`config.mk`:
```
export PLATFORM = ihp-sg13g2
export DESIGN_NAME = dtc_seq_walker_flat
export DESIGN_NICKNAME = d
export VERILOG_FILES = /design/src/rtl/dtc_seq_walker_if.sv /design/src/rtl/dtc_seq_walker.sv /design/src/flat_wrapper.sv
export SDC_FILE = /design/constraint.sdc
export NUM_CORES = 1
export LEC_CHECK = 0
export BUFFER_PORTS_ARGS = -buffer_cell sg13g2_buf_2
export CAP_MARGIN = 0
export CORE_MARGIN = 24
export CORE_UTILIZATION = 40
export DETAILED_ROUTE_END_ITERATION = 7
export GPL_TIMING_DRIVEN = 0
export PLACE_DENSITY_LB_ADDON = 0.2
export SYNTH_ARGS = -nofsm -noshare
export SYNTH_HDL_FRONTEND = slang
export SYNTH_SLANG_ARGS = --single-unit
```
`constraint.sdc`:
```
create_clock -name clk -period 4.52 [get_ports clk]
set_input_delay 0.226 -clock clk [delete_from_list [all_inputs] [get_ports clk]]
set_output_delay 0.226 -clock clk [all_outputs]
set_load 0.01 [all_outputs]
```
`src/rtl/dtc_seq_walker_if.sv`:
```
// Handshake and table-write bundle for dtc_seq_walker.
// master = feature source / result sink / table loader, slave = engine.
interface dtc_seq_walker_if #(
  parameter int N_FEAT  = 12,
  parameter int CLASS_W = 3,
  parameter int DEPTH   = 4
);
  localparam int FIDX_W = $clog2(N_FEAT);
  localparam int CFG_W  =
    (FIDX_W > CLASS_W) ? FIDX_W : CLASS_W;

  logic [N_FEAT-1:0]  inp;
  logic               in_valid;
  logic               in_ready;
  logic [CLASS_W-1:0] outp;
  logic               out_valid;
  logic               out_ready;
  logic               cfg_we;
  logic               cfg_sel;
  logic [DEPTH-1:0]   cfg_addr;
  logic [CFG_W-1:0]   cfg_wdata;
  logic               cfg_err;

  modport master (
    output inp, in_valid, out_ready,
    output cfg_we, cfg_sel, cfg_addr, cfg_wdata,
    input  in_ready, outp, out_valid, cfg_err
  );

  modport slave (
    input  inp, in_valid, out_ready,
    input  cfg_we, cfg_sel, cfg_addr, cfg_wdata,
    output in_ready, outp, out_valid, cfg_err
  );
endinterface

```
`src/rtl/dtc_seq_walker.sv`:
```
// Sequential decision-tree classifier, one tree level per clock.
// Optional macro DTC_PATH_EN adds path_o (decision bits, root in MSB).
module dtc_seq_walker #(
  parameter int N_FEAT  = 12,
  parameter int CLASS_W = 3,
  parameter int DEPTH   = 4
) (
  input  logic clk,
  input  logic rst_n,
  dtc_seq_walker_if.slave bus
`ifdef DTC_PATH_EN
  ,
  output logic [DEPTH-1:0] path_o
`endif
);
  localparam int FIDX_W = $clog2(N_FEAT);
  localparam int NNODE  = 2**DEPTH - 1;
  localparam int NLEAF  = 2**DEPTH;
  localparam int IW     = DEPTH + 1;
  localparam int LW     = $clog2(DEPTH + 1);

  localparam logic [1:0] S_IDLE = 2'd0;
  localparam logic [1:0] S_WALK = 2'd1;
  localparam logic [1:0] S_DONE = 2'd2;

  logic [1:0]         state_q, state_d;
  logic [N_FEAT-1:0]  feat_q, feat_d;
  logic [IW-1:0]      idx_q, idx_d;
  logic [LW-1:0]      lvl_q, lvl_d;
  logic [CLASS_W-1:0] outp_q, outp_d;
  logic               cfg_err_q, cfg_err_d;

  logic [FIDX_W-1:0]  node_q [NLEAF];
  logic [CLASS_W-1:0] leaf_q [NLEAF];

  logic [FIDX_W-1:0] fsel;
  logic              bit_b;
  logic [IW-1:0]     idx_nx;
  logic [DEPTH-1:0]  leaf_a;
  logic              last;
  logic              cfg_bad;
  logic              node_w;
  logic              leaf_w;

  assign fsel = node_q[idx_q[DEPTH-1:0]];

  // Out-of-range feature indices read as a left turn
  assign bit_b =
    ({1'b0, fsel} < (FIDX_W+1)'(N_FEAT))
      ? feat_q[fsel] : 1'b0;

  assign idx_nx = {idx_q[IW-2:0], 1'b0}
                + IW'(1) + IW'(bit_b);
  assign leaf_a = idx_nx[DEPTH-1:0]
                - DEPTH'(NNODE);
  assign last   = (lvl_q == LW'(DEPTH - 1));

  // Node address NNODE is the only illegal DEPTH-bit value
  assign cfg_bad = bus.cfg_we &&
    ((state_q == S_WALK) ||
     (!bus.cfg_sel &&
      bus.cfg_addr == DEPTH'(NNODE)));
  assign node_w = bus.cfg_we && !cfg_bad
               && !bus.cfg_sel;
  assign leaf_w = bus.cfg_we && !cfg_bad
               && bus.cfg_sel;
  assign cfg_err_d = cfg_bad;

`ifdef DTC_PATH_EN
  logic [DEPTH-1:0] pw_q, pw_d;
  logic [DEPTH-1:0] path_q, path_d;
  logic [DEPTH-1:0] pw_nx;

  assign pw_nx  = DEPTH'({pw_q, bit_b});
  assign path_o = path_q;
`endif

  always_comb begin
    state_d = state_q;
    feat_d  = feat_q;
    idx_d   = idx_q;
    lvl_d   = lvl_q;
    outp_d  = outp_q;
`ifdef DTC_PATH_EN
    pw_d    = pw_q;
    path_d  = path_q;
`endif
    unique case (state_q)
      S_IDLE: begin
        if (bus.in_valid) begin
          state_d = S_WALK;
          feat_d  = bus.inp;
          idx_d   = '0;
          lvl_d   = '0;
`ifdef DTC_PATH_EN
          pw_d    = '0;
`endif
        end
      end
      S_WALK: begin
        idx_d = idx_nx;
        lvl_d = lvl_q + LW'(1);
`ifdef DTC_PATH_EN
        pw_d  = pw_nx;
`endif
        if (last) begin
          state_d = S_DONE;
          outp_d  = leaf_q[leaf_a];
`ifdef DTC_PATH_EN
          path_d  = pw_nx;
`endif
        end
      end
      S_DONE: begin
        if (bus.out_ready) state_d = S_IDLE;
      end
      default: state_d = S_IDLE;
    endcase
  end

  always_ff @(posedge clk or negedge rst_n) begin
    if (!rst_n) begin
      state_q   <= S_IDLE;
      feat_q    <= '0;
      idx_q     <= '0;
      lvl_q     <= '0;
      outp_q    <= '0;
      cfg_err_q <= 1'b0;
`ifdef DTC_PATH_EN
      pw_q      <= '0;
      path_q    <= '0;
`endif
    end else begin
      state_q   <= state_d;
      feat_q    <= feat_d;
      idx_q     <= idx_d;
      lvl_q     <= lvl_d;
      outp_q    <= outp_d;
      cfg_err_q <= cfg_err_d;
`ifdef DTC_PATH_EN
      pw_q      <= pw_d;
      path_q    <= path_d;
`endif
    end
  end

  always_ff @(posedge clk or negedge rst_n) begin
    if (!rst_n) begin
      for (int i = 0; i < NLEAF; i++) begin
        node_q[i] <= '0;
        leaf_q[i] <= '0;
      end
    end else begin
      if (node_w)
        node_q[bus.cfg_addr] <=
          bus.cfg_wdata[FIDX_W-1:0];
      if (leaf_w)
        leaf_q[bus.cfg_addr] <=
          bus.cfg_wdata[CLASS_W-1:0];
    end
  end

  assign bus.in_ready  = (state_q == S_IDLE);
  assign bus.out_valid = (state_q == S_DONE);
  assign bus.outp      = outp_q;
  assign bus.cfg_err   = cfg_err_q;
endmodule
```
`src/flat_wrapper.sv`:
```
// flat-port wrapper written by rule: the top's interface ports become plain ports
module dtc_seq_walker_flat 
#(
  parameter int N_FEAT  = 12,
  parameter int CLASS_W = 3,
  parameter int DEPTH   = 4
)
  (clk, rst_n, bus_inp, bus_in_valid, bus_out_ready, bus_cfg_we, bus_cfg_sel, bus_cfg_addr, bus_cfg_wdata, bus_in_ready, bus_outp, bus_out_valid, bus_cfg_err);
  dtc_seq_walker_if #(.N_FEAT(N_FEAT), .CLASS_W(CLASS_W), .DEPTH(DEPTH)) bus_i ();
  input  logic clk;
  input  logic rst_n;
  input wire logic [$bits(bus_i.inp)-1:0] bus_inp;
  input wire logic [$bits(bus_i.in_valid)-1:0] bus_in_valid;
  input wire logic [$bits(bus_i.out_ready)-1:0] bus_out_ready;
  input wire logic [$bits(bus_i.cfg_we)-1:0] bus_cfg_we;
  input wire logic [$bits(bus_i.cfg_sel)-1:0] bus_cfg_sel;
  input wire logic [$bits(bus_i.cfg_addr)-1:0] bus_cfg_addr;
  input wire logic [$bits(bus_i.cfg_wdata)-1:0] bus_cfg_wdata;
  output wire logic [$bits(bus_i.in_ready)-1:0] bus_in_ready;
  output wire logic [$bits(bus_i.outp)-1:0] bus_outp;
  output wire logic [$bits(bus_i.out_valid)-1:0] bus_out_valid;
  output wire logic [$bits(bus_i.cfg_err)-1:0] bus_cfg_err;
  assign bus_i.inp = bus_inp;
  assign bus_i.in_valid = bus_in_valid;
  assign bus_i.out_ready = bus_out_ready;
  assign bus_i.cfg_we = bus_cfg_we;
  assign bus_i.cfg_sel = bus_cfg_sel;
  assign bus_i.cfg_addr = bus_cfg_addr;
  assign bus_i.cfg_wdata = bus_cfg_wdata;
  assign bus_in_ready = bus_i.in_ready;
  assign bus_outp = bus_i.outp;
  assign bus_out_valid = bus_i.out_valid;
  assign bus_cfg_err = bus_i.cfg_err;
  dtc_seq_walker #(.N_FEAT(N_FEAT), .CLASS_W(CLASS_W), .DEPTH(DEPTH)) u_core (.clk(clk), .rst_n(rst_n), .bus(bus_i));
endmodule
```
==> impl_summary.log, run 1 <==
INFO  metric hpwlAfterDp = 19300 µm
INFO  metric avgSynthCellArea = 21.5 µm²
INFO  metric final_layout_size_suffix_gt1_frac = 0.134
INFO  metric finish.instance_area = 14200 µm²
INFO  metric die_area = 49300 µm²
INFO  metric status = complete, but fails checks
INFO  metric critPathMaxFanout = 8
INFO  metric post-synth-top-area-fraction = 0.538
INFO  metric clock_tree.htree_level_count = 5
INFO  metric critPathLaunchType = register
INFO  metric setup_violations = 0
INFO  metric top_cells_by_count_synth = sg13g2_mux2_1 (143), sg13g2_dfrbpq_1 (133), sg13g2_nor2_1 (48)
INFO  metric vias_per_cell = 6.76
INFO  metric postSynthNetCount = 590
INFO  metric route.final.wire_length = 25400 µm
INFO  metric crit_arrival = 3610 ps
INFO  metric start_to_end_type_of_the_worst_setup_path = register to register
INFO  metric place_inst = 639
INFO  metric core = 29600 µm²
INFO  metric chipHeight = 222 µm
INFO  metric cts_tree = done
INFO  metric nFillCells = 1649
INFO  metric diodes = 0
INFO  metric place_area = 12700 µm²
INFO  metric grt_pass1_wl = 38100 µm
INFO  metric worstMarginPinSlew = 364 ps
INFO  metric sequential_area_share_after_synthesis = 0.538
INFO  metric cts.sinks = 133
INFO  metric synth_top_cells_by_area = sg13g2_dfrbpq_1 (54%), sg13g2_mux2_1 (21%), sg13g2_mux4_1 (4.4%)
INFO  metric tapcell.inserted = 0
INFO  metric yosysMostFrequentCell = sg13g2_mux2_1
INFO  metric rows = 45
INFO  metric cts_root_buf = sg13g2_buf_8
INFO  metric gp_congestion = 0.464
INFO  metric hold_path_class = input port to register
INFO  metric synth_ff_type = sg13g2_dfrbpq_1
INFO  metric io_buffer_count = 27
INFO  metric number_of_distinct_library_cells_after_synthesis = 33
INFO  metric flow.area_growth_from_synthesis = 17.6%
INFO  metric metal3_length = 11900 µm
INFO  metric start_util = 0.409
INFO  metric finalHoldViolations = 0
INFO  metric wl_metal4 = 876 µm
INFO  metric final.setup_skew = 6.10 ps
INFO  metric end_kind = register
INFO  metric detail_route.first_pass.iterations = 4
INFO  metric routed-via-count = 4684
INFO  metric die_width = 222 µm
INFO  metric drc = 0
INFO  metric finalSetupTns = 0 ps
INFO  metric grt_antenna_before_repair = 0
INFO  metric cellLeakagePower = 1060 nW
INFO  metric routed_wire_length_per_instance = 36.6 µm
INFO  metric fin_total_pwr = 5.17 mW
INFO  metric final_worst_path_period_share = 0.744
INFO  metric setup_repair_after_global_routing_missed_its_margin = false
INFO  metric combined_global_route_utilization_of_all_metal_layers = 0.0704
INFO  metric cts_repair_resize_count = 0
INFO  metric drv.max_cap_violation_count = 0
INFO  metric grt_overflow_total = 0
INFO  metric max-slew-margin-rel = 0.855
INFO  metric timing.final.crit_period = 3360 ps
INFO  metric finalMaxSlewViolations = 0
INFO  metric cts_made_buffers = 49
INFO  metric synthDominantAreaCellType = sg13g2_dfrbpq_1
INFO  metric cp_data_required_time = 4770 ps
INFO  metric ys.warnings.count = 1
INFO  metric routedLengthmetal2 = 12600 µm
INFO  metric irDropWorstVdd = 0.00291 V
INFO  metric fmaxAchievable = 297 MHz
INFO  metric worstSkewPairLatency = 370 ps
INFO  metric clk_pin_slew = 20 ps
INFO  metric fanout_violations = 1
INFO  metric worst_hold_slack = 51.7 ps
INFO  metric cts_hold_repair.buffers = 0
INFO  metric num-nets-final = 716
INFO  metric finalNonFillerCells = 693
INFO  metric powerDensity = 363 nW/µm²
INFO  metric failing_checks = fanout limit
INFO  metric syn_area = 12100 µm²
INFO  metric cts_max_path_buffers = 3
INFO  metric grt_pass1_vias = 5125
INFO  metric post_synth_inst_count = 564
INFO  metric cts.repair_timing.setup_buffer_count = 0
INFO  metric detailedRoute.firstIterationViolations = 207
INFO  metric postRouteAntennaNets = 0
INFO  metric synth.ff_latch_count = 133
INFO  metric num_io_pins = 32
INFO  metric grt_start_max_net_pins = 17
cell families after synthesis:
kind of cell	Yosys count	share of synthesized area
buf+inv	60	0.0439
mux	157	0.259
simple gates	159	0.110
flops	133	0.538
compound gates	51	0.0441
xor+xnor	4	0.00480
layer usage:
metal | vias up | global-route usage | share of wire
Metal1 | 2353 | - | -
Metal2 | 2235 | 0.168 | 0.50
Metal3 | 96 | 0.118 | 0.47
Metal4 | 0 | 0.00117 | 0.035
Metal5 | - | 0 | 0
stage by stage:
| step | setup WS (ps) | util |
|---|---|---|
| 3_5_place_dp | 1190 | 0.429 |
| 6_report | 1160 | 0.481 |
| 3_3_place_gp | 1940 | 0.418 |
| 5_1_grt | 913 | 0.481 |
| 2_1_floorplan | 2480 | - |
| 4_1_cts | 1150 | 0.481 |
registers in the layout, indices dropped and copies added, names as in the netlist:
register            flops
u_core.bus.cfg_err      1
u_core.node_q          60
u_core.lvl_q            3
u_core.leaf_q          48
u_core.feat_q          12
u_core.state_q          2
u_core.idx_q            4
u_core.bus.outp         3
worst paths after layout:
path	start	to	slack, ps	cells after the start
max reg2reg	u_core.idx_q[0]	u_core.bus.outp[0]	1160	20
min reg2reg	u_core.leaf_q[14]	u_core.leaf_q[14]	300	2
min in group asynchronous	rst_n	u_core.leaf_q[46]	360	3
max in group asynchronous	rst_n	u_core.node_q[29]	3570	5
max	u_core.idx_q[0]	u_core.bus.outp[0]	1160	20
min	bus_inp[5]	u_core.feat_q[5]	50	2
power breakdown:
part / switching [mW] / internal [mW] / total [mW]
Combinational: 0.656 / 0.745 / 1.40
Clock: 0.446 / 1.05 / 1.50
Sequential: 0.143 / 2.13 / 2.27
Total: 1.24 / 3.92 / 5.17
placed cells by master (no fill, tap or decap), types with 8 or more instances in the layout:
cell	instances
sg13g2_buf_1	77
sg13g2_buf_8	34
sg13g2_and2_1	8
sg13g2_nand3_1	9
sg13g2_nand2_1	38
sg13g2_a21oi_1	9
sg13g2_buf_2	34
sg13g2_dfrbpq_1	133
sg13g2_nor2_1	48
sg13g2_mux4_1	14
sg13g2_nor2b_1	11
sg13g2_inv_1	22
sg13g2_nand2b_1	14
sg13g2_mux2_1	143
sg13g2_buf_16	18
sg13g2_o21ai_1	23
sg13g2_nor3_1	11
critical path, stage by stage, from the launching register on:
cell and delay [ps]:
sg13g2_dfrbpq_1 180, sg13g2_buf_8 80, sg13g2_buf_16 70, sg13g2_buf_1 300
sg13g2_buf_16 160, sg13g2_buf_1 190, sg13g2_nor2b_2 160, sg13g2_a22oi_1 70
sg13g2_a221oi_1 140, sg13g2_buf_2 160, sg13g2_a21oi_2 70, sg13g2_mux2_1 140
sg13g2_a221oi_1 270, sg13g2_a21oi_2 150, sg13g2_buf_4 110, sg13g2_buf_1 210
sg13g2_buf_2 150, sg13g2_buf_1 190, sg13g2_a22oi_1 130, sg13g2_nand4_1 170
sg13g2_a21o_1 140
layout make-up:
cell class / count / area, µm² / share of cell area
flip-flops and latches: 133 / 6520 / 0.458
multi-input cells: 371 / 5050 / 0.355
clock buffers: 49 / 1500 / 0.106
repair buffers: 75 / 593 / 0.0417
plain buffers: 42 / 432 / 0.0304
inverters: 18 / 99.8 / 0.00702
clock inverters: 5 / 27.2 / 0.00191
(Power assumes the default switching activity.)
==> run 2, diff against run 1 <==
==> constraint.sdc (replaced) <==
create_clock -name clk -period 2.9 [get_ports clk]
set_input_delay 0.145 -clock clk [delete_from_list [all_inputs] [get_ports clk]]
set_output_delay 0.145 -clock clk [all_outputs]
set_load 0.01 [all_outputs]
==> run 2 against run 1 <==
Net effect: largest cell class unchanged; sequential power increased by 56%; critical endpoint unchanged; register-to-register slack got worse by 930 ps; clock-buffer cell count unchanged; combinational power increased by 61%; highest routed layer is now Metal5; first-iteration DRC count increased by 12%; the flow still finishes with violations (fanout limit).
==> impl_summary.log, run 2 (synthesis results as in run 1) <==
INFO  metric cts_tree = done (unchanged)
INFO  metric finalNonFillerCells = 711 (was 693)
INFO  metric cts.sinks = 133 (unchanged)
INFO  metric cts_max_path_buffers = 3 (unchanged)
INFO  metric nFillCells = 1627 (was 1649)
INFO  metric fin_total_pwr = 8.13 mW (was 5.17 mW)
INFO  metric final.setup_skew = 10.4 ps (was 6.10 ps)
INFO  metric largest_register_ff_count = 60 (unchanged)
INFO  metric crit_arrival = 2920 ps (was 3610 ps)
INFO  metric crit_path_cell_count = 18 (was 20)
INFO  metric worst_path_dominant_cell_family = buffers and inverters (unchanged)
INFO  metric max-slew-margin-rel = 0.863 (was 0.855)
INFO  metric grt_antenna_before_repair = 0 (unchanged)
INFO  metric die_width = 222 µm (unchanged)
INFO  metric worstPathBufferInverterCount = 8 (was 10)
INFO  metric routed-via-count = 4731 (was 4684)
INFO  metric critPathMaxFanout = 8 (unchanged)
INFO  metric vias_per_cell = 6.65 (was 6.76)
INFO  metric place_inst = 639 (unchanged)
INFO  metric route.final.wire_length = 25600 µm (was 25400 µm)
INFO  metric grt_overflow_total = 0 (unchanged)
INFO  metric num-nets-final = 734 (was 716)
INFO  metric chipHeight = 222 µm (unchanged)
INFO  metric grt_pass1_wl = 38700 µm (was 38100 µm)
INFO  metric fanout_violations = 1 (unchanged)
INFO  metric tapcell.inserted = 0 (unchanged)
INFO  metric worstMarginPinSlew = 343 ps (was 364 ps)
INFO  metric critical_path.cell_chain = buf_4 > buf_4 > mux2_1 > mux4_1 > buf_2 > and2_1 > a21oi_2 > mux2_1 > a221oi_1 > buf_2 > a21oi_2 > buf_4 > buf_4 > buf_2 > buf_4 > a22oi_1 > nand4_1 > a21o_1 (was buf_8 > buf_16 > buf_1 > buf_16 > buf_1 > nor2b_2 > a22oi_1 > a221oi_1 > buf_2 > a21oi_2 > mux2_1 > a221oi_1 > a21oi_2 > buf_4 > buf_1 > buf_2 > buf_1 > a22oi_1 > nand4_1 > a21o_1)
INFO  metric fmaxAchievable = 375 MHz (was 297 MHz)
INFO  metric num_io_pins = 32 (unchanged)
INFO  metric drv.max_cap_violation_count = 0 (unchanged)
INFO  metric gp_congestion = 0.464 (unchanged)
INFO  metric detail_route.first_pass.iterations = 4 (unchanged)
INFO  metric status = complete, but fails checks (unchanged)
INFO  metric rows = 45 (unchanged)
INFO  metric drc = 0 (unchanged)
INFO  metric postRouteAntennaNets = 0 (unchanged)
INFO  metric path_common_cell = sg13g2_buf_4 (was sg13g2_buf_1)
INFO  metric io_buffer_count = 27 (unchanged)
INFO  metric critPathSlowestCell = sg13g2_mux4_1 (was sg13g2_buf_1)
INFO  metric flow.area_growth_from_synthesis = 20.3% (was 17.6%)
INFO  metric critPathLaunchType = register (unchanged)
INFO  metric diodes = 0 (unchanged)
INFO  metric worstSkewPairLatency = 370 ps (about the same)
INFO  metric powerDensity = 558 nW/µm² (was 363 nW/µm²)
INFO  metric end_kind = register (unchanged)
INFO  metric timing.final.crit_period = 2670 ps (was 3360 ps)
INFO  metric final_worst_path_period_share = 0.920 (was 0.744)
INFO  metric worst_path_largest_cell_delay = 230 ps (was 300 ps)
INFO  metric rr_worst_depth = 18 (was 20)
INFO  metric cp_data_required_time = 3150 ps (was 4770 ps)
INFO  metric holdPathStages = 3 (was 2)
INFO  metric cts_root_buf = sg13g2_buf_8 (unchanged)
INFO  metric failing_checks = fanout limit (unchanged)
INFO  metric detailedRoute.firstIterationViolations = 231 (was 207)
INFO  metric clock_tree.htree_level_count = 5 (unchanged)
INFO  metric finalMaxSlewViolations = 0 (unchanged)
INFO  metric layout.cells.most_common_list = sg13g2_mux2_1 (143), sg13g2_dfrbpq_1 (133), sg13g2_buf_1 (70) (was sg13g2_mux2_1 (143), sg13g2_dfrbpq_1 (133), sg13g2_buf_1 (77))
INFO  metric core = 29600 µm² (unchanged)
INFO  metric most_common_cell_after_layout_fill_and_taps_aside = sg13g2_mux2_1 (unchanged)
INFO  metric combined_global_route_utilization_of_all_metal_layers = 0.0713 (was 0.0704)
INFO  metric routed_wire_length_per_instance = 36.0 µm (was 36.6 µm)
INFO  metric reg2reg_setup_slack = 230 ps (was 1160 ps)
INFO  metric setup_repair_after_global_routing_missed_its_margin = false (unchanged)
INFO  metric hold_path_class = input port to register (unchanged)
INFO  metric cts_made_buffers = 49 (unchanged)
INFO  metric die_area = 49300 µm² (unchanged)
INFO  metric irDropWorstVdd = 0.00451 V (was 0.00291 V)
INFO  metric finalHoldViolations = 0 (unchanged)
INFO  metric setup_violations = 0 (unchanged)
INFO  metric finalSetupTns = 0 ps (unchanged)
INFO  metric start_util = 0.409 (unchanged)
INFO  metric hpwlAfterDp = 19300 µm (unchanged)
INFO  metric grt_pass1_vias = 5210 (was 5125)
INFO  metric reg_top3 = u_core.node_q x60, u_core.leaf_q x48, u_core.feat_q x12 (unchanged)
INFO  metric grt_start_max_net_pins = 17 (unchanged)
INFO  metric start_to_end_type_of_the_worst_setup_path = register to register (unchanged)
INFO  metric clk_pin_slew = 20 ps (about the same)
INFO  metric final_layout_size_suffix_gt1_frac = 0.143 (was 0.134)
INFO  metric cellLeakagePower = 1050 nW (was 1060 nW)
INFO  metric largest-register = u_core.node_q (unchanged)
[run 2: changes by cell type in the layout (fill, tap and decap cells not counted), sizes merged]
| cell | change |
|---|---|
| dlygate4sd3 | +16 |
| buf | +2 |
[run 2: layout make-up]
class | instances | area (µm²) | share of cell area
Buffer | 42 | 432 | 0.0297
Clock buffer | 49 | 1500 | 0.103
Clock inverter | 5 | 27.2 | 0.00187
Inverter | 18 | 99.8 | 0.00685
Multi-Input combinational cell | 371 | 5050 | 0.347
Sequential cell | 133 | 6520 | 0.448
Timing Repair Buffer | 93 | 927 | 0.0637
[run 2: path summary, 6_finish.rpt]
kind	start	end
min reg2reg	u_core.leaf_q[14]	u_core.leaf_q[14]
max	u_core.idx_q[2]	u_core.bus.outp[0]
min	bus_cfg_we	u_core.bus.cfg_err
min in group asynchronous	rst_n	u_core.leaf_q[46]
max reg2reg	u_core.idx_q[2]	u_core.bus.outp[0]
max in group asynchronous	rst_n	u_core.leaf_q[3]
[run 2: power by group]
part           internal [mW]  switching, mW
clock                   1.64          0.694
sequential              3.31          0.223
combinational           1.24           1.02
[run 2: metrics by stage]
step / hold WS (ps) / cell area [µm²] / setup WS [ps] / util
final: 39.0 / 14600 / 231 / 0.493
after floorplan: 230 / 12100 / 864 / -
after global placement: 296 / 12300 / 316 / 0.418
after global routing: 24.2 / 14600 / 44.2 / 0.493
after detailed placement: 303 / 12700 / -431 / 0.429
after CTS: 25.5 / 14500 / 36.9 / 0.491
[run 2: layer usage]
metal,routed length [µm],track usage,share of wire,vias to the layer above
Metal4,1090,0.00117,0.043,4
Metal3,11800,0.119,0.46,107
Metal5,88,0,0.0034,-
Metal2,12500,0.170,0.49,2225
Metal1,-,-,-,2395
[run 2: worst reg2reg max path, delay by kind of cell (launching register included)]
kind            cells  stage delay [ps]
buf+inv             8              950
mux                 3              590
compound gates      5              530
simple gates        2              260
flops               1              210
[run 2: timing repair]
item | 4_1_cts | 5_1_grt
gates resized for setup | 7 | 8
pin swaps | 1 | 0
hold endpoints to repair | 16 | 0
setup buffers | 2 | 0
hold buffers | 16 | 0
cloned | 0 | 0
setup endpoints to repair | 7 | 6
